This run uses the IHP SG13G2 PDK with a modified .lib file. The gates' delay, capacitance and power values were changed, so the results differ from those of the original IHP SG13G2. The other PDK files (.lef, .gds, wire RC) are unchanged.

**src/rtl/spi_flash_pkg.sv**
```systemverilog
// Shared opcodes, frame sizes and FSM state encoding
// for the serial SPI NOR-flash engine.
package spi_flash_pkg;

  localparam logic [7:0] OP_READ = 8'h03;
  localparam logic [7:0] OP_PP   = 8'h02;
  localparam logic [7:0] OP_WREN = 8'h06;

  localparam int FRAME_BYTES = 8;
  localparam int FRAME_BITS  = FRAME_BYTES * 8;
  localparam int WREN_BITS   = 8;

  typedef enum logic [2:0] {
    IDLE,
    WREN,
    GAP,
    XFER,
    DONE
  } state_t;

  function automatic logic [63:0] xfer_frame(
    input logic [7:0]  op,
    input logic [23:0] addr,
    input logic [31:0] data
  );
    return {op, addr, data};
  endfunction

endpackage

```
**src/rtl/spi_flash_engine_timer.sv**
```systemverilog
// SCLK half-period divider with rise/fall strobes and
// a bit counter; cleared whenever no frame is running.
module spi_bit_timer #(
  parameter int CLK_DIV = 2
) (
  input  logic       clk,
  input  logic       reset,
  input  logic       run,
  output logic       rise,
  output logic       fall,
  output logic [5:0] bit_idx
);

  localparam int HW = (CLK_DIV > 1) ? $clog2(CLK_DIV) : 1;

  logic [HW-1:0] hcnt;
  logic          phase;
  logic          wrap;

  assign wrap = run && (hcnt == HW'(CLK_DIV - 1));
  assign rise = wrap && !phase;
  assign fall = wrap && phase;

  always_ff @(posedge clk) begin
    if (reset || !run) begin
      hcnt    <= '0;
      phase   <= 1'b0;
      bit_idx <= '0;
    end else begin
      hcnt <= wrap ? '0 : hcnt + 1'b1;
      if (wrap)
        phase <= !phase;
      if (fall)
        bit_idx <= bit_idx + 1'b1;
    end
  end

endmodule

```
**src/rtl/spi_flash_engine.sv**
```systemverilog
// Word-sized SPI NOR-flash transaction engine: WREN + program
// or a single read frame, SPI mode 0, MSB first.
module spi_flash_engine
  import spi_flash_pkg::*;
#(
  parameter int CLK_DIV = 2,
  parameter int CS_GAP  = 4
) (
  input  logic        p_clk,
  input  logic        p_reset,
  input  logic        req_valid,
  output logic        req_ready,
  input  logic        req_write,
  input  logic [23:0] req_addr,
  input  logic [31:0] req_wdata,
  output logic        rsp_valid,
  output logic [31:0] rsp_rdata,
  output logic        s_clk,
  output logic        s_css,
  output logic        s_mosi,
  input  logic        s_miso
);

  localparam int GW = (CS_GAP > 1) ? $clog2(CS_GAP) : 1;

  state_t        state;
  state_t        state_nxt;
  logic          wr;
  logic [23:0]   addr;
  logic [31:0]   wdata;
  logic [63:0]   tx;
  logic [31:0]   rx;
  logic [GW-1:0] gcnt;
  logic          run;
  logic          rise;
  logic          fall;
  logic [5:0]    bit_idx;
  logic [5:0]    last_idx;
  logic          last;
  logic          accept;
  logic          gap_end;
  logic          xfer_end;

  spi_bit_timer #(
    .CLK_DIV(CLK_DIV)
  ) u_timer (
    .clk    (p_clk),
    .reset  (p_reset),
    .run    (run),
    .rise   (rise),
    .fall   (fall),
    .bit_idx(bit_idx)
  );

  assign run      = !s_css;
  assign last_idx = (state == WREN) ? 6'(WREN_BITS - 1)
                                    : 6'(FRAME_BITS - 1);
  assign last     = fall && (bit_idx == last_idx);
  assign accept   = req_valid && req_ready;
  assign gap_end  = (state == GAP) && (gcnt == GW'(CS_GAP - 1));
  // XFER holds one extra cycle after CS rises before DONE
  assign xfer_end = (state == XFER) && s_css;
  assign s_mosi   = tx[63];

  always_ff @(posedge p_clk) begin
    if (p_reset)
      state <= IDLE;
    else
      state <= state_nxt;
  end

  always_comb begin
    state_nxt = state;
    unique case (state)
      IDLE: begin
        if (req_valid)
          state_nxt = req_write ? WREN : XFER;
      end
      WREN: begin
        if (last)
          state_nxt = GAP;
      end
      GAP: begin
        if (gap_end)
          state_nxt = XFER;
      end
      XFER: begin
        if (xfer_end)
          state_nxt = DONE;
      end
      DONE: begin
        if (req_valid)
          state_nxt = req_write ? WREN : XFER;
        else
          state_nxt = IDLE;
      end
      default: state_nxt = IDLE;
    endcase
  end

  always_comb begin
    req_ready = 1'b0;
    rsp_valid = 1'b0;
    unique case (1'b1)
      state == IDLE: req_ready = 1'b1;
      state == DONE: begin
        req_ready = 1'b1;
        rsp_valid = 1'b1;
      end
      default: ;
    endcase
  end

  always_ff @(posedge p_clk) begin
    if (p_reset) begin
      wr        <= 1'b0;
      addr      <= '0;
      wdata     <= '0;
      tx        <= '0;
      rx        <= '0;
      gcnt      <= '0;
      s_css     <= 1'b1;
      s_clk     <= 1'b0;
      rsp_rdata <= '0;
    end else begin
      if (accept) begin
        wr    <= req_write;
        addr  <= req_addr;
        wdata <= req_wdata;
        s_css <= 1'b0;
        tx    <= req_write
               ? {OP_WREN, 56'h0}
               : xfer_frame(OP_READ, req_addr, 32'h0);
      end else if (gap_end) begin
        s_css <= 1'b0;
        tx    <= xfer_frame(OP_PP, addr, wdata);
      end else begin
        if (fall)
          tx <= {tx[62:0], 1'b0};
        if (last)
          s_css <= 1'b1;
      end

      if (rise)
        s_clk <= 1'b1;
      else if (fall)
        s_clk <= 1'b0;

      if (rise)
        rx <= {rx[30:0], s_miso};

      gcnt <= (state == GAP) ? gcnt + 1'b1 : '0;

      if (xfer_end && !wr)
        rsp_rdata <= rx;
    end
  end

endmodule

```
**config.mk**
```make
export PLATFORM = ihp-sg13g2
export DESIGN_NAME = spi_flash_engine
export DESIGN_NICKNAME = d
export VERILOG_FILES = /design/src/rtl/spi_flash_pkg.sv /design/src/rtl/spi_flash_engine_timer.sv /design/src/rtl/spi_flash_engine.sv
export SDC_FILE = /design/constraint.sdc
export NUM_CORES = 1
export LEC_CHECK = 0
export BUFFER_PORTS_ARGS = -buffer_cell sg13g2_buf_2
export CAP_MARGIN = 20
export CORE_ASPECT_RATIO = 0.7
export CORE_MARGIN = 22
export CORE_UTILIZATION = 30
export DETAILED_ROUTE_END_ITERATION = 12
export HOLD_SLACK_MARGIN = 0.1
export LIB_FILES = /design/modified/sg13g2_stdcell_typ_1p20V_25C.lib
export SKIP_LAST_GASP = 1
export SYNTH_ARGS = -nofsm -noshare
export SYNTH_HDL_FRONTEND = slang
export SYNTH_SLANG_ARGS = --single-unit
```
**constraint.sdc**
```tcl
create_clock -name p_clk -period 3 [get_ports p_clk]
set_clock_uncertainty 0.1 [all_clocks]
set_input_delay 0.45 -clock p_clk [delete_from_list [all_inputs] [get_ports p_clk]]
set_output_delay 0.45 -clock p_clk [all_outputs]
set_load 0.005 [all_outputs]
```
**ihp-sg13g2_excerpts/config.mk**
```make
# From ihp-sg13g2/config.mk (excerpt)
# A value set with ?= is a default, which the design's own settings replace.
export DONT_USE_CELLS += \
sg13g2_lgcp_1 \
sg13g2_sighold \
sg13g2_slgcp_1 \
sg13g2_dfrbp_2
export IO_PLACER_V ?= Metal2
export IO_PLACER_H ?= Metal3
export MIN_ROUTING_LAYER    ?= Metal2
export MAX_ROUTING_LAYER    ?= Metal5
```
**ihp-sg13g2_excerpts/tech.lef**
```lef
# From ihp-sg13g2/lef/sg13g2_tech.lef (excerpt)
LAYER Metal1
  TYPE ROUTING ;
  DIRECTION HORIZONTAL ;
  PITCH 0.42 ;
  WIDTH 0.16 ;
END Metal1
LAYER Metal2
  TYPE ROUTING ;
  DIRECTION VERTICAL ;
  PITCH 0.48 ;
  WIDTH 0.20 ;
END Metal2
LAYER Metal3
  TYPE ROUTING ;
  DIRECTION HORIZONTAL ;
  PITCH 0.42 ;
  WIDTH 0.20 ;
END Metal3
LAYER Metal4
  TYPE ROUTING ;
  DIRECTION VERTICAL ;
  PITCH 0.48 ;
  WIDTH 0.20 ;
END Metal4
LAYER Metal5
  TYPE ROUTING ;
  DIRECTION HORIZONTAL ;
  PITCH 0.42 ;
  WIDTH 0.20 ;
END Metal5
# From ihp-sg13g2/lef/sg13g2_stdcell.lef (excerpt)
SITE CoreSite
  CLASS CORE ;
  SIZE 0.48 BY 3.78 ;
END CoreSite
```
**ihp-sg13g2_excerpts/setRC.tcl**
```tcl
# From ihp-sg13g2/setRC.tcl (excerpt)
# Resistance in kohm and capacitance in pF, per um of wire. Final timing uses extracted values instead.
set_layer_rc -layer Metal2 -resistance 2.53519E-03 -capacitance 1.69121E-04
set_layer_rc -layer Metal3 -resistance 1.54329E-03 -capacitance 1.82832E-04
set_layer_rc -layer Metal4 -resistance 6.31424E-04 -capacitance 1.66454E-04
set_layer_rc -layer Metal5 -resistance 6.84051E-04 -capacitance 8.57431E-05
set_wire_rc -signal -resistance 2.07259E-03 -capacitance 1.73072E-04
set_wire_rc -clock -resistance 2.48603E-03 -capacitance 1.44812E-04
```
**ihp-sg13g2_excerpts/modified/cells.lib**
```liberty
/* modified .lib (not the original values) */
/* An excerpt, not the whole library; the values are the modified ones that the flow read. It holds,
   for a selection of cell families, the type with the most total area after synthesis of run 1.
   Some cells of the worst setup path after layout of run 1 are included. Some of that path's arcs
   have their delay table, with only the index points near the path's slews and loads. Where several
   tables fit an arc's edges, the slowest sets its delay; tables that set no delay on this path are
   left out. The other tables are samples, cut to their first index points. Other cells, attributes
   and tables are omitted. */
/* /design/modified/sg13g2_stdcell_typ_1p20V_25C.lib (modified) */
library (sg13g2_stdcell_typ_1p20V_25C) {
  delay_model : table_lookup;
  capacitive_load_unit (1,pf);
  leakage_power_unit : "1pW";
  time_unit : "1ns";
  voltage_unit : "1V";
  input_threshold_pct_fall : 50;
  input_threshold_pct_rise : 50;
  nom_voltage : 1.2;
  output_threshold_pct_fall : 50;
  output_threshold_pct_rise : 50;
  slew_lower_threshold_pct_fall : 20;
  slew_lower_threshold_pct_rise : 20;
  slew_upper_threshold_pct_fall : 80;
  slew_upper_threshold_pct_rise : 80;
  power_lut_template (POWER_7x7ds1) {
    variable_1 : input_transition_time;
    variable_2 : total_output_net_capacitance;
  }
  lu_table_template (TIMING_DELAY_7x7ds1) {
    variable_1 : input_net_transition;
    variable_2 : total_output_net_capacitance;
  }
  power_lut_template (passive_POWER_7x1ds1) {
    variable_1 : input_transition_time;
  }
  cell (sg13g2_a21oi_1) {
    area : 9.072;
    cell_leakage_power : 220.941;
    pin (Y) {
      direction : "output";
      function : "!((A1*A2)+B1)";
      internal_power () {
        related_pin : "B1";
        rise_power (POWER_7x7ds1) {
          index_1 ("0.0186, 0.0966, 0.174");
          index_2 ("0.001, 0.0234");
          values ( \
            "0.00246935, 0.00296204", \
            "0.0024039, 0.00268801", \
            "0.00257347, 0.00260372" \
          );
        }
      }
    }
    pin (A1) {
      direction : "input";
      capacitance : 0.00394824;
    }
    pin (A2) {
      direction : "input";
      capacitance : 0.00399483;
    }
    pin (B1) {
      direction : "input";
      capacitance : 0.00377056;
    }
  }
  cell (sg13g2_a221oi_1) {
    area : 14.5152;
    pin (Y) {
      direction : "output";
      function : "!((A1*A2)+(B1*B2)+C1)";
      timing () {
        related_pin : "B1";
        timing_sense : negative_unate;
        timing_type : combinational;
        when : "(A1 * !A2 * B2 * !C1)";
        cell_rise (TIMING_DELAY_7x7ds1) {
          index_1 ("0.0186, 0.0966");
          index_2 ("0.001, 0.0234");
          values ( \
            "0.0801659, 0.248835", \
            "0.102568, 0.273798" \
          );
        }
      }
    }
    pin (A1) {
      direction : "input";
      capacitance : 0.00388618;
    }
    pin (A2) {
      direction : "input";
      capacitance : 0.00393324;
    }
    pin (B1) {
      direction : "input";
      capacitance : 0.00383113;
    }
    pin (B2) {
      direction : "input";
      capacitance : 0.00395697;
    }
    pin (C1) {
      direction : "input";
      capacitance : 0.00374123;
    }
  }
  cell (sg13g2_and2_1) {
    area : 9.072;
    cell_leakage_power : 154.123;
    pin (X) {
      direction : "output";
      function : "(A*B)";
      timing () {
        related_pin : "A";
        timing_sense : positive_unate;
        timing_type : combinational;
        cell_rise (TIMING_DELAY_7x7ds1) {
          index_1 ("0.0186, 0.0966");
          index_2 ("0.001, 0.0234");
          values ( \
            "0.0556899, 0.113469", \
            "0.0827292, 0.141326" \
          );
        }
      }
    }
    pin (A) {
      direction : "input";
      capacitance : 0.00284767;
    }
    pin (B) {
      direction : "input";
      capacitance : 0.00284045;
    }
  }
  cell (sg13g2_buf_1) {
    area : 7.2576;
    cell_leakage_power : 174.301;
    pin (X) {
      direction : "output";
      function : "A";
      timing () {
        related_pin : "A";
        timing_sense : positive_unate;
        timing_type : combinational;
        cell_rise (TIMING_DELAY_7x7ds1) {
          index_1 ("0.0186, 0.0966, 0.174");
          index_2 ("0.0234, 0.039, 0.0648");
          values ( \
            "0.0830268, 0.114402, 0.16619", \
            "0.107444, 0.13887, 0.190577", \
            "0.122961, 0.154327, 0.206121" \
          );
        }
      }
    }
    pin (A) {
      direction : "input";
      capacitance : 0.00276134;
    }
  }
  cell (sg13g2_dfrbpq_1) {
    area : 48.9888;
    cell_leakage_power : 929.139;
    pin (Q) {
      direction : "output";
      function : "IQ";
      timing () {
        related_pin : "CLK";
        timing_sense : non_unate;
        timing_type : rising_edge;
        cell_rise (TIMING_DELAY_7x7ds1) {
          index_1 ("0.0186, 0.0966, 0.174");
          index_2 ("0.0234, 0.039");
          values ( \
            "0.181676, 0.217195", \
            "0.212956, 0.24857", \
            "0.233905, 0.26951" \
          );
        }
      }
    }
    pin (CLK) {
      direction : "input";
      capacitance : 0.00307434;
      internal_power () {
        rise_power (passive_POWER_7x1ds1) {
          index_1 ("0.0186, 0.0966, 0.174");
          values ( \
            "0.013698, 0.013219, 0.0132518" \
          );
        }
      }
    }
    pin (D) {
      direction : "input";
      capacitance : 0.00157578;
    }
    pin (RESET_B) {
      direction : "input";
      capacitance : 0.00564619;
    }
    ff (IQ,IQN) {
      clear : "RESET_B'";
      clocked_on : "CLK";
      next_state : "D";
    }
  }
  cell (sg13g2_inv_1) {
    area : 5.4432;
    cell_leakage_power : 101.435;
    pin (Y) {
      direction : "output";
      function : "!(A)";
      timing () {
        related_pin : "A";
        timing_sense : negative_unate;
        timing_type : combinational;
        cell_fall (TIMING_DELAY_7x7ds1) {
          index_1 ("0.0966, 0.174");
          index_2 ("0.001, 0.0234, 0.039");
          values ( \
            "0.0253979, 0.075424, 0.0995085", \
            "0.0322604, 0.0972128, 0.12555" \
          );
        }
      }
    }
    pin (A) {
      direction : "input";
      capacitance : 0.00306817;
    }
  }
  cell (sg13g2_mux2_1) {
    area : 18.144;
    cell_leakage_power : 371.972;
    pin (X) {
      direction : "output";
      function : "(!S*A0)+(S*A1)";
      timing () {
        related_pin : "S";
        timing_sense : negative_unate;
        timing_type : combinational;
        when : "(A0 * !A1)";
        cell_fall (TIMING_DELAY_7x7ds1) {
          index_1 ("0.0186, 0.0966, 0.174");
          index_2 ("0.001, 0.0234");
          values ( \
            "0.0970249, 0.143279", \
            "0.120394, 0.166598", \
            "0.135286, 0.181407" \
          );
        }
      }
    }
    pin (A0) {
      direction : "input";
      capacitance : 0.00300299;
    }
    pin (A1) {
      direction : "input";
      capacitance : 0.00311538;
    }
    pin (S) {
      direction : "input";
      capacitance : 0.00545433;
    }
  }
  cell (sg13g2_nand2_1) {
    area : 7.2576;
    cell_leakage_power : 84.4954;
    pin (Y) {
      direction : "output";
      function : "!(A*B)";
      internal_power () {
        related_pin : "B";
        rise_power (POWER_7x7ds1) {
          index_1 ("0.0186, 0.0966");
          index_2 ("0.001, 0.0234, 0.039");
          values ( \
            "0.00212915, 0.00229019, 0.00226325", \
            "0.00196264, 0.0021416, 0.00214727" \
          );
        }
      }
    }
    pin (A) {
      direction : "input";
      capacitance : 0.00328996;
    }
    pin (B) {
      direction : "input";
      capacitance : 0.00339506;
    }
  }
  cell (sg13g2_nand3_1) {
    area : 9.072;
    pin (Y) {
      direction : "output";
      function : "!(A*B*C)";
      timing () {
        related_pin : "A";
        timing_sense : negative_unate;
        timing_type : combinational;
        cell_rise (TIMING_DELAY_7x7ds1) {
          index_1 ("0.0186, 0.0966");
          index_2 ("0.001, 0.0234");
          values ( \
            "0.0169083, 0.0589956", \
            "0.0325342, 0.0873629" \
          );
        }
      }
    }
    pin (A) {
      direction : "input";
      capacitance : 0.00328294;
    }
    pin (B) {
      direction : "input";
      capacitance : 0.00343082;
    }
    pin (C) {
      direction : "input";
      capacitance : 0.00339625;
    }
  }
  cell (sg13g2_nor2_1) {
    area : 7.2576;
    cell_leakage_power : 95.362;
    pin (Y) {
      direction : "output";
      function : "!(A+B)";
      timing () {
        related_pin : "A";
        timing_sense : negative_unate;
        timing_type : combinational;
        cell_rise (TIMING_DELAY_7x7ds1) {
          index_1 ("0.0186, 0.0966");
          index_2 ("0.001, 0.0234");
          values ( \
            "0.0390115, 0.160813", \
            "0.0610179, 0.189757" \
          );
        }
      }
    }
    pin (A) {
      direction : "input";
      capacitance : 0.00322312;
    }
    pin (B) {
      direction : "input";
      capacitance : 0.0030942;
    }
  }
  cell (sg13g2_o21ai_1) {
    area : 9.072;
    cell_leakage_power : 138.038;
    pin (Y) {
      direction : "output";
      function : "!((A1+A2)*B1)";
      timing () {
        related_pin : "A1";
        timing_sense : negative_unate;
        timing_type : combinational;
        cell_rise (TIMING_DELAY_7x7ds1) {
          index_1 ("0.0186, 0.0966, 0.174");
          index_2 ("0.001, 0.0234");
          values ( \
            "0.0661731, 0.221391", \
            "0.0943948, 0.253472", \
            "0.112745, 0.280927" \
          );
        }
      }
    }
    pin (A1) {
      direction : "input";
      capacitance : 0.00357384;
    }
    pin (A2) {
      direction : "input";
      capacitance : 0.00354104;
    }
    pin (B1) {
      direction : "input";
      capacitance : 0.00340221;
    }
  }
  cell (sg13g2_or2_1) {
    area : 9.072;
    cell_leakage_power : 172.343;
    pin (X) {
      direction : "output";
      function : "(A+B)";
      timing () {
        related_pin : "A";
        timing_sense : positive_unate;
        timing_type : combinational;
        cell_rise (TIMING_DELAY_7x7ds1) {
          index_1 ("0.0186, 0.0966");
          index_2 ("0.001, 0.0234");
          values ( \
            "0.0434024, 0.0942026", \
            "0.0720184, 0.123222" \
          );
        }
      }
    }
    pin (A) {
      direction : "input";
      capacitance : 0.00259219;
    }
    pin (B) {
      direction : "input";
      capacitance : 0.00241198;
    }
  }
  cell (sg13g2_tiehi) {
    area : 7.2576;
    cell_leakage_power : 76.6473;
    pin (L_HI) {
      direction : "output";
      function : "1";
    }
  }
  cell (sg13g2_xnor2_1) {
    area : 14.5152;
    cell_leakage_power : 222.034;
    pin (Y) {
      direction : "output";
      function : "!(A^B)";
      timing () {
        related_pin : "A";
        timing_sense : non_unate;
        timing_type : combinational;
        cell_rise (TIMING_DELAY_7x7ds1) {
          index_1 ("0.0186, 0.0966, 0.174");
          index_2 ("0.001, 0.0234");
          values ( \
            "0.0369893, 0.126762", \
            "0.0557177, 0.148636", \
            "0.0673521, 0.16753" \
          );
        }
      }
    }
    pin (A) {
      direction : "input";
      capacitance : 0.00618397;
    }
    pin (B) {
      direction : "input";
      capacitance : 0.00559714;
    }
  }
}
```
(results with the modified .lib)
Word-level counts from Yosys, hierarchy flattened
Cells that the tools add are included.
- input port bits: 61
- register bits: 200
- output and inout port bits: 37
- word-level logic and storage cells: 66
- bitwise operators: 1
- eq/ne operators: 10
- add/sub/neg operators: 3
- reductions and logical operators: 20
- muxes and demuxes: 19
- operator list (cell ; count):
    $mux 64 ; 3
    $mux 59 ; 1
    $pmux 3 s5 ; 1
    $mux 3 ; 4
    $logic_and 1x1->1 ; 8
    $ne 2x2->1 const B ; 4
    $mux 1 ; 7
    $add 6x1->6 const B ; 1
    $eq 3x2->1 const B ; 2
    $eq 6x6->1 ; 1
    $mux 6 ; 1
    $reduce_bool 3->1 ; 2
    $reduce_or 2->1 ; 3
    $mux 2 ; 2
    $reduce_and 4->1 ; 1
    $eq 3x1->1 const B ; 1
    $eq 3x3->1 const B ; 1
    $logic_not 1->1 ; 3
    $logic_not 3->1 ; 1
    $add 2x1->2 const B ; 1
    $eq 2x2->1 const B ; 1
    $reduce_bool 2->1 ; 1
    $add 1x1->1 const B ; 1
    $logic_or 1x1->1 ; 1
    $not 1->1 ; 1

Longest topological paths before layout
Gate-level depths: netlist of run 1.
- word-level depth: 7
- gate-level depth with buffers: 10
- depth with buffers taken out: 5

Cells and area by module
Synthesis of run 1 repeated with hierarchy kept, for this count alone.
- cells, all modules: 978
- area total of the unflattened synthesis: 16840.7 um^2
- by module, submodules not included (module ; cells an instance ; area an instance (um^2) ; times used ; sequential area each (um^2)):
    spi_flash_engine ; 937 ; 16125.8 ; 1 ; 9405.8
    spi_bit_timer ; 41 ; 714.9 ; 1 ; 391.9

Least setup slack after synthesis of run 1
Ideal clock, no wire load.
- path kind: in2reg
- from: input req_valid
- to: register tx[46]
- buffers on the path: 3
- arrival: 1.021 ns
- library setup time: 0.110 ns
- stages on the path: 7
- required time: 2.790 ns
- slack: 1.769 ns
- cells stage by stage: buf_8 -> nor2b_2 -> and2_1 -> buf_4 -> buf_2 -> a22oi_1 -> a221oi_1
- longest elaborated chain between the ends: 2
- elaborated cells between the ends (all ways): 3
- classes of those cells: mux: 1; reduce/logical: 2
- RTL lines (what ; line ; RTL):
    from (decl) ; spi_flash_engine.sv:11 ; input logic req_valid,
    $logic_and 1x1->1 * ; spi_flash_engine.sv:59 ; assign accept = req_valid && req_ready;
    $reduce_bool 3->1 (no line) or $mux 64 (tied branches) ; -- ;
    to (signal assigned) ; spi_flash_engine.sv:131 ; tx <= req_write
    to (signal assigned) ; spi_flash_engine.sv:136 ; tx <= xfer_frame(OP_PP, addr, wdata);
    to (signal assigned) ; spi_flash_engine.sv:139 ; tx <= {tx[62:0], 1'b0};
    to (decl) ; spi_flash_engine.sv:31 ; logic [63:0] tx;
Every way passes the cells marked *; elsewhere a longest branch is shown, timed or not.
A chain may end at the register's enable or synchronous reset.

Final worst setup path of run 1
- from: register state[0]
- to: register tx[39]
- longest elaborated chain between the ends: 5
- elaborated cells between the ends (all ways): 10
- classes of those cells: eq/ne: 2; mux: 3; reduce/logical: 5
- RTL lines (what ; line ; RTL):
    from (decl) ; spi_flash_engine.sv:26 ; state_t state;
    from (signal assigned) ; spi_flash_engine.sv:69 ; state <= state_nxt;
    $eq 3x3->1 or $logic_not 3->1 (tied branches) ; spi_flash_engine.sv:106, spi_flash_engine.sv:105 ;
    $reduce_or 2->1 (no line) ; -- ;
    $mux 1 ; spi_flash_engine.sv:104 ; unique case (1'b1)
    $logic_and 1x1->1 ; spi_flash_engine.sv:59 ;
    $reduce_bool 3->1 (no line) or $mux 64 (tied branches) ; -- ;
Several ways; a longest one is shown, not always the timed one.

Use of the excerpt's cells after synthesis of run 1
- instances and area (cell type ; count ; area of all instances (um^2)):
    dfrbpq_1 ; 200 ; 9797.8
    nand2_1 ; 251 ; 1821.7
    a21oi_1 ; 128 ; 1161.2
    mux2_1 ; 61 ; 1106.8
    nor2_1 ; 74 ; 537.1
    a221oi_1 ; 28 ; 406.4
    buf_1 ; 46 ; 333.8
    inv_1 ; 54 ; 293.9
    o21ai_1 ; 29 ; 263.1
    and2_1 ; 10 ; 90.7
    xnor2_1 ; 5 ; 72.6
    nand3_1 ; 5 ; 45.4
    or2_1 ; 3 ; 27.2
    tiehi ; 1 ; 7.3
    types not in the excerpt (20) ; 131 ; 1475.9
    total ; 1026 ; 17440.8

Worst setup path after layout of run 1, arc by arc
Extracted parasitics: loads include the wires, and delays are computed at the effective capacitance, not at the whole load.
- path kind: reg2reg
- launch clock arrival: 0.2086 ns
- arcs (cell type ; arc ; edges ; input wire delay (ns) ; slew at the input (ns) ; fanout ; output load (pF) ; cell delay (ns) ; output arrival (ns)):
    dfrbpq_1 ; CLK to Q ; rise to rise ; 0.0000 ; 0.0162 ; 7 ; 0.0297 ; 0.1950 ; 0.4036
    buf_1 ; A to X ; rise to rise ; 0.0002 ; 0.1034 ; 8 ; 0.0410 ; 0.1440 ; 0.5477
    inv_1 ; A to Y ; rise to fall ; 0.0003 ; 0.1239 ; 5 ; 0.0268 ; 0.0886 ; 0.6366
    nand3_1 ; A to Y ; fall to rise ; 0.0000 ; 0.0663 ; 2 ; 0.0088 ; 0.0438 ; 0.6805
    buf_1 ; A to X ; rise to rise ; 0.0001 ; 0.0374 ; 8 ; 0.0477 ; 0.1374 ; 0.8179
    buf_1 ; A to X ; rise to rise ; 0.0008 ; 0.1433 ; 5 ; 0.0310 ; 0.1320 ; 0.9507
    buf_1 ; A to X ; rise to rise ; 0.0004 ; 0.0955 ; 8 ; 0.0452 ; 0.1504 ; 1.1016
    buf_1 ; A to X ; rise to rise ; 0.0008 ; 0.1360 ; 8 ; 0.0526 ; 0.1732 ; 1.2755
    mux2_1 ; S to X ; rise to fall ; 0.0013 ; 0.1575 ; 1 ; 0.0069 ; 0.1442 ; 1.4211
    a221oi_1 ; B1 to Y ; fall to rise ; 0.0001 ; 0.0316 ; 1 ; 0.0061 ; 0.1222 ; 1.5434
- arrival: 1.5435 ns
- required time: 2.9947 ns
- slack: 1.4512 ns

(results with the modified .lib)
==> flow_summary.yaml, run 1 <==
routing:
  drcViolationCount: 0
  vias_per_cell: 5.30
  drt_pass1_iterations: 4
  drtIter0Drc: 266
  routedWlPerCell_um: 23.6
  wl_um: 33000
  vias: 7408
  ant_nets: 0
final_layout:
  fillers: 3643
  final_nets: 1454
  area_growth_pct: 26.0
  antennaDiodeCount: 0
  drive_gt1_share_pct: 11.6
clock_tree:
  ctsHoldBuffers: 0
  cts_resized: 0
  numCtsBuffers: 49
  cts_tree: "done"
  cts_setup_buffers: 0
  cts_buffer_depth: 3
  clock-sinks: 200
  clkSlewWorstSetupHoldPaths_ps: 20
  cts.htree.levels: 5
  cts-root-buf: "buf_16"
  clkLatencyLatePin_ps: 220
global_routing:
  grt_max_degree: 17
  antenna_found_initial: 0
  track_usage_pct: 5.42
  grt_pass1_vias: 8167
  grt_overflow: 0
  grt_pass1_wl_um: 52900
critical_path:
  worstSetupStartpointType: "register"
  arrival_ps: 1540
  end_kind: "register"
  critical_path.slowest_cell: "dfrbpq_1"
  critical_path.max_fanout: 8
  crit_chain: "buf_1, inv_1, nand3_1, buf_1, buf_1, buf_1, buf_1, mux2_1, a221oi_1"
  cpLargestDelayFamily: "buffers and inverters"
  critical-path-max-stage-delay_ps: 200
  worstSetupPathType: "register to register"
  critPathBufInv: 6
  critical_path_required_ps: 2990
  crit_top_cell: "buf_1"
logic_synthesis:
  synth_common_cells: "nand2_1, dfrbpq_1, a21oi_1"
  synth_area_um2: 17400
  synth_most_common_cell: "nand2_1"
  synth_top_area_cell: "dfrbpq_1"
  netlist_instances: 1026
  synth_cell_type_count: 34
  seq_area_frac_synth_pct: 56.2
  synth-seq-cells: 200
  yosys_warnings: 1
  synth_area_per_cell_um2: 17.0
  ys_top_cells_by_area: "dfrbpq_1, nand2_1, a21oi_1"
  synthFlopType: "dfrbpq_1"
  synth_top_cell_area_share_pct: 56.2
sta:
  drv_slew: 0
  min_period_ps: 1550
  hold_violations: 0
  slew_headroom_pct: 85.7
  setup_ws_ps: 1450
  max_freq_ghz: 0.646
  fin_crit_sh_pct: 51.6
  setup_viol: 0
  tightest_slew_ps: 359
  holdWs_ps: 131
  tns_ps: 0
  rsz0062_at_grt: "false"
  drv_fanout: 1
hold_path:
  hold_class: "register to register"
die:
  nWellTaps: 0
  rows: 53
  die_x_um: 332
  io_pins: 98
  core_um2: 57700
  initial_core_util_pct: 30.2
  die_area_um2: 81600
  die_h_um: 246
job:
  maxCapViolations: 0
run_status:
  run_status: "complete, but fails checks"
  violations: "fanout limit"
power:
  vdd_ir_drop_max_mv: 5.19
  p_leak_nw: 3180
  p_total_w: 0.00862
  power_density_nw_per_um2: 392
placement:
  place_ws_ps: 1270
  place.gp.congestion: 0.503
  io_buffers: 97
  dp_hpwl_um: 25800
-- flip-flops by register name, summed over array words and instances, names as in the netlist, 2 cells and up --
register         cells
tx                  64
rsp_rdata           32
rx                  32
wdata               32
addr                24
u_timer.bit_idx      6
state                3
gcnt                 2
-- where the power goes --
group	switching [W]	internal [W]
sequential	0.0000586	0.00475
combinational	0.000395	0.000187
clock	0.00107	0.00216
total	0.00153	0.00709
-- cells in the final DEF (no fill, tap or decap) --
cell,count
nand2b_1,6
a22oi_1,26
tiehi,200
a21o_1,3
buf_2,105
nor4_1,2
mux2_1,61
nand2b_2,1
a221oi_1,28
nor3_1,37
nand4_1,1
or3_1,2
inv_8,1
inv_1,54
and3_1,1
o21ai_1,29
dfrbpq_1,200
xnor2_1,5
nor2_2,1
nand2_1,251
nor2_1,74
nor3_2,2
nor2b_1,2
buf_1,105
nand3b_1,1
nand3_1,5
buf_16,49
or2_1,3
nor2b_2,3
a21oi_1,128
xor2_1,3
and2_1,10
-- cells by family (layout without fill, tap and decap cells) --
group / Yosys count / after routing / synth area share [%]
xor+xnor: 8 / 8 / 0.666
flops: 200 / 200 / 56.2
other cells: 1 / 200 / 0.0416
buf+inv: 140 / 314 / 6.61
simple gates: 402 / 402 / 17.8
compound gates: 214 / 214 / 12.3
mux: 61 / 61 / 6.35
-- worst reg2reg max path, delay by kind of cell (launching register included) --
family	cells	stage delay, ps
flops	1	200
buf+inv	6	820
mux	1	150
simple gates	1	40
compound gates	1	120
-- stage by stage --
step / area, µm² / utilization, % / instances
after floorplan: 18900 / - / 1225
after global placement: 19700 / 34.1 / 1342
after detailed placement: 19700 / 34.1 / 1342
after CTS: 22000 / 38.1 / 1399
after global routing: 22000 / 38.1 / 1399
final: 22000 / 38.1 / 1399
-- path summary, 6_finish.rpt --
kind / depth (start not counted) / slack, ps / from / end
min: 2 / 130 / addr[17] / addr[17]
min reg2reg: 2 / 130 / addr[17] / addr[17]
max: 9 / 1450 / state[0] / tx[39]
max reg2reg: 9 / 1450 / state[0] / tx[39]
-- cell type report --
class                           instances  area (µm²)  share of cell area, %
Sequential cell                       200        9800                   44.6
Timing Repair Buffer                  202        1640                   7.47
Tie cell                              200        1450                   6.60
Multi-Input combinational cell        685        6480                   29.5
Clock buffer                           57        2300                   10.4
Inverter                               55         312                   1.42
-- metal layers --
metal / track usage (%) / routed length (µm) / share of wire [%]
Metal3: 9.16 / 15200 / 46
Metal5: 0 / 0 / 0
Metal4: 0 / 602 / 1.8
Metal2: 12.9 / 17100 / 52
No activity file was read; power rests on OpenSTA's default activity.
==> inputs of run 2 (changes only) <==
==> constraint.sdc (replaced) <==
create_clock -name p_clk -period 1.5 [get_ports p_clk]
set_clock_uncertainty 0.1 [all_clocks]
set_input_delay 0.225 -clock p_clk [delete_from_list [all_inputs] [get_ports p_clk]]
set_output_delay 0.225 -clock p_clk [all_outputs]
set_load 0.005 [all_outputs]
(results with the modified .lib)
==> flow_summary.yaml, run 2 (synthesized netlist as in run 1, its figures left out) <==
run_status:
  violations: "fanout limit"
  run_status: "complete, but fails checks"
die:
  die_area_um2: 81600
  die_h_um: 246
  rows: 53
  initial_core_util_pct: 30.2
  nWellTaps: 0
  io_pins: 98
  core_um2: 57700
  die_x_um: 332
critical_path:
  arrival_ps: 1280
  critPathBufInv: 3
  critical_path.slowest_cell: "dlygate4sd3_1"
  worstSetupStartpointType: "input pin"
  critical_path.max_fanout: 8
  end_kind: "register"
  path_depth: 7
  critical_path_required_ps: 1500
  critical-path-max-stage-delay_ps: 270
  crit_chain: "dlygate4sd3_1, buf_2, nor2_1, and2_1, buf_1, a22oi_1, a221oi_1"
  worstSetupPathType: "input pin to register"
  cpLargestDelayFamily: "buffers and inverters"
  rr_worst_depth: 7
sta:
  drv_slew: 0
  slew_headroom_pct: 86.1
  drv_fanout: 1
  fin_crit_sh_pct: 85.2
  tns_ps: 0
  setup_ws_ps: 222
  min_period_ps: 1280
  hold_violations: 0
  rsz0062_at_grt: "false"
  setup_viol: 0
  max_freq_ghz: 0.782
  holdWs_ps: 131
  tightest_slew_ps: 349
global_routing:
  grt_pass1_wl_um: 54100
  grt_pass1_vias: 8358
  track_usage_pct: 5.54
  antenna_found_initial: 0
  grt_overflow: 0
  grt_max_degree: 17
final_layout:
  antennaDiodeCount: 0
  area_growth_pct: 32.5
  fillers: 3544
  regArea_um2: 9800
  multiInputGateArea_um2: 6480
  final_nets: 1525
  final_common_cell: "nand2_1"
  largest_register_ff_count: 64
  post-route-util_pct: 40.1
  largest-register: "tx"
  final_cell_mix: "nand2_1, dfrbpq_1, tiehi, a21oi_1, buf_2"
  drive_gt1_share_pct: 12.7
placement:
  io_buffers: 97
  place_ws_ps: 234
  place.gp.congestion: 0.504
  dp_hpwl_um: 25500
clock_tree:
  cts_tree: "done"
  numCtsBuffers: 49
  cts.htree.levels: 5
  clkLatencyLatePin_ps: 220
  cts_resized: 0
  cts_buffer_depth: 3
  cts-root-buf: "buf_16"
  cts_setup_buffers: 0
  clkSlewWorstSetupHoldPaths_ps: 20
  clock-sinks: 200
routing:
  drt_pass1_iterations: 4
  ant_nets: 0
  drtIter0Drc: 328
  vias_per_cell: 5.24
  wl_um: 33700
  vias: 7704
  wl_metal4_um: 417
  routedWlPerCell_um: 22.9
  route.metal3.wl_um: 15500
  drcViolationCount: 0
  drt-metal2-wl_um: 17700
power:
  power_density_nw_per_um2: 752
  p_leak_nw: 3130
  vdd_ir_drop_max_mv: 29.2
hold_path:
  hold_class: "register to register"
  min_path_cells: 2
job:
  maxCapViolations: 0
==> run 2: changes by cell type in the layout (fill, tap and decap cells not counted) <==
cell,before,now
buf_1,105,93
buf_2,105,124
buf_4,0,4
buf_8,0,1
dlygate4sd3_1,0,59
==> run 2: path summary, 6_finish.rpt <==
| kind | from | end | slack, ps |
|---|---|---|---|
| setup / recovery | req_write | tx[46] | 220 |
| hold / removal | addr[11] | addr[11] | 130 |
| setup reg to reg | state[0] | tx[32] | 230 |
| hold reg to reg | addr[11] | addr[11] | 130 |
==> run 2: cell type report <==
class	instances	share of cell area, %
clock buffer	57	9.93
inverter	55	1.35
multi-input combinational	685	28.1
sequential	200	42.4
tie	200	6.28
timing repair buffer	273	12.0
==> run 2: power by group <==
part           internal, W  switching, W
registers          0.00949      0.000118
clock network      0.00431       0.00217
logic             0.000468      0.000808
total               0.0143       0.00309
==> run 2: routing by layer <==
metal | global-route usage (%) | up-vias | part of all wire (%)
Metal5 | 0 | - | 0
Metal4 | 0.0313 | 0 | 1.2
Metal3 | 9.49 | 73 | 46
Metal2 | 13.0 | 3369 | 53
Metal1 | - | 4262 | -
==> run 2: timing repair <==
action,CTS,global route
endpoints found under the hold margin,81,0
setup endpoints to repair,0,0
hold buffers,59,0
==> run 2: metrics by stage <==
| step | cells | power, W | area (µm²) |
|---|---|---|---|
| final | 1470 | 0.0174 | 23100 |
| after global routing | 1470 | 0.0179 | 23100 |
| after CTS | 1470 | 0.0175 | 23100 |
| after detailed placement | 1354 | 0.0108 | 19900 |
| after global placement | 1354 | 0.0108 | 19900 |
| after floorplan | 1225 | 0.0105 | 18900 |
==> run 2: worst register-to-register path, delay by kind of cell (launching register included) <==
kind | cells | stage delay [ps]
simple gates | 1 | 150
compound gates | 2 | 180
flops | 1 | 200
buf+inv | 3 | 430
mux | 1 | 90
==> inputs of run 3 (changes only) <==
--- a/config.mk
+++ b/config.mk
@@ -5,6 +5,7 @@
 export SDC_FILE = /design/constraint.sdc
 export NUM_CORES = 1
 export LEC_CHECK = 0
+export ABC_CLOCK_PERIOD_IN_PS = 1500
 export BUFFER_PORTS_ARGS = -buffer_cell sg13g2_buf_2
 export CAP_MARGIN = 20
 export CORE_ASPECT_RATIO = 0.7
@@ -13,6 +14,7 @@
 export DETAILED_ROUTE_END_ITERATION = 12
 export HOLD_SLACK_MARGIN = 0.1
 export LIB_FILES = /design/modified/sg13g2_stdcell_typ_1p20V_25C.lib
+export PLACE_DENSITY = 0.57
 export SKIP_LAST_GASP = 1
 export SYNTH_ARGS = -nofsm -noshare
 export SYNTH_HDL_FRONTEND = slang
(results with the modified .lib)
==> flow_summary.yaml, run 3 (synthesized netlist as in run 1, its figures left out) <==
global_routing:
  grt_pass1_wl_um: 55000
  antenna_found_initial: 0
  grt_max_degree: 17
  grt_pass1_vias: 8569
  grt_overflow: 0
  track_usage_pct: 5.61
routing:
  drt_pass1_iterations: 6
  vias_per_cell: 5.18
  vias: 7655
  drtIter0Drc: 316
  routedWlPerCell_um: 23.0
  wl_um: 34000
  ant_nets: 0
  drcViolationCount: 0
sta:
  fin_crit_sh_pct: 86.7
  drv_fanout: 1
  setup_ws_ps: 200
  drv_slew: 0
  rsz0062_at_grt: "false"
  min_period_ps: 1300
  setup_viol: 0
  tns_ps: 0
  hold_violations: 0
  max_freq_ghz: 0.769
  slew_headroom_pct: 88.3
  tightest_slew_ps: 294
clock_tree:
  cts_resized: 0
  cts_buffer_depth: 3
  cts-root-buf: "buf_16"
  clkSlewWorstSetupHoldPaths_ps: 20
  numCtsBuffers: 49
  clkLatencyLatePin_ps: 210
  clock-sinks: 200
  cts.htree.levels: 5
  cts_tree: "done"
final_layout:
  multiInputGateArea_um2: 6480
  largest_register_ff_count: 64
  antennaDiodeCount: 0
  largest-register: "tx"
  fillers: 3561
  final_common_cell: "nand2_1"
  area_growth_pct: 32.9
  final_nets: 1532
  final_cell_mix: "nand2_1, dfrbpq_1, tiehi, a21oi_1, buf_2"
  drive_gt1_share_pct: 12.2
  regArea_um2: 9800
critical_path:
  critical_path.max_fanout: 8
  worstSetupPathType: "input pin to register"
  end_kind: "register"
  critPathBufInv: 4
  worstSetupStartpointType: "input pin"
  crit_chain: "dlygate4sd3_1, buf_2, nor2_1, and2_1, buf_8, buf_1, a22oi_1, a221oi_1"
  critical-path-max-stage-delay_ps: 260
  cpLargestDelayFamily: "buffers and inverters"
  arrival_ps: 1300
  critical_path_required_ps: 1500
  critical_path.slowest_cell: "dlygate4sd3_1"
  worst-r2r-setup-slack_ps: 220
placement:
  place.gp.congestion: 0.503
  io_buffers: 97
  place_ws_ps: 215
  dp_hpwl_um: 25900
power:
  swShare_pct: 17.8
  p_sw_w: 0.00309
  p_total_w: 0.0174
  vdd_ir_drop_max_mv: 20.4
  p_leak_nw: 3120
  power_frac_seq_pct: 55.3
  p_int_w: 0.0143
  p_clk_share_pct: 37.2
  pwr-share-comb_pct: 7.5
  power_density_nw_per_um2: 750
die:
  core_um2: 57700
  io_pins: 98
  nWellTaps: 0
  die_h_um: 246
  rows: 53
  die_area_um2: 81600
  die_x_um: 332
  initial_core_util_pct: 30.2
run_status:
  run_status: "complete, but fails checks"
  violations: "fanout limit"
job:
  maxCapViolations: 0
hold_path:
  hold_class: "register to register"
## run 3: cell types whose count changed in the layout (fill, tap and decap cells not counted)
cell and change:
buf_1 +14, buf_2 -7, buf_4 -3, buf_8 +4
dlygate4sd3_1 -1
## run 3: repair_timing
action / CTS / global route
setup buffers: 0 / 0
endpoints found under the setup margin: 0 / 0
hold endpoints to repair: 77 / 0
hold buffers: 58 / 0
## run 3: worst register-to-register path, stage delays in order (launching register included)
cell and delay, ps:
dfrbpq_1 140, buf_1 130, nor2b_2 140, nand3_1 200
buf_2 130, buf_1 120, mux2_1 110, a221oi_1 100
## run 3: power groups by stage
stage / Sequential, W / Combinational [W] / Clock [W]
after CTS: 0.00962 / 0.00131 / 0.00657
final: 0.00962 / 0.00130 / 0.00647
after detailed placement: 0.00967 / 0.00121 / 0
after floorplan: 0.00962 / 0.000933 / 0
after global routing: 0.00964 / 0.00146 / 0.00681
after global placement: 0.00966 / 0.00120 / 0
## run 3: worst paths after layout
| path | endpoint | depth (start not counted) | start |
|---|---|---|---|
| worst min-delay path | addr[20] | 2 | addr[20] |
| worst min register to register | addr[20] | 2 | addr[20] |
| worst max-delay path | tx[35] | 8 | req_write |
| worst max register to register | tx[37] | 7 | state[1] |
## run 3: final cells by class
class	count	share of cell area, %
inverters	55	1.35
flip-flops and latches	200	42.3
multi-input cells	685	28.0
repair buffers	280	12.3
tie cells	200	6.26
clock buffers	57	9.90
## run 3: routing by layer
| layer | wire length (µm) | GRT usage [%] |
|---|---|---|
| Metal2 | 18300 | 13.3 |
| Metal3 | 15300 | 9.55 |
| Metal4 | 385 | 0 |
| Metal5 | 8 | 0 |
## run 3: per-stage QoR
step	instance area, µm²	hold slack (ps)	instances	util [%]
2_1_floorplan	18900	119	1225	-
3_3_place_gp	19900	127	1362	34.6
3_5_place_dp	19900	131	1362	34.6
4_1_cts	23200	115	1477	40.2
5_1_grt	23200	134	1477	40.2
6_report	23200	131	1477	40.2
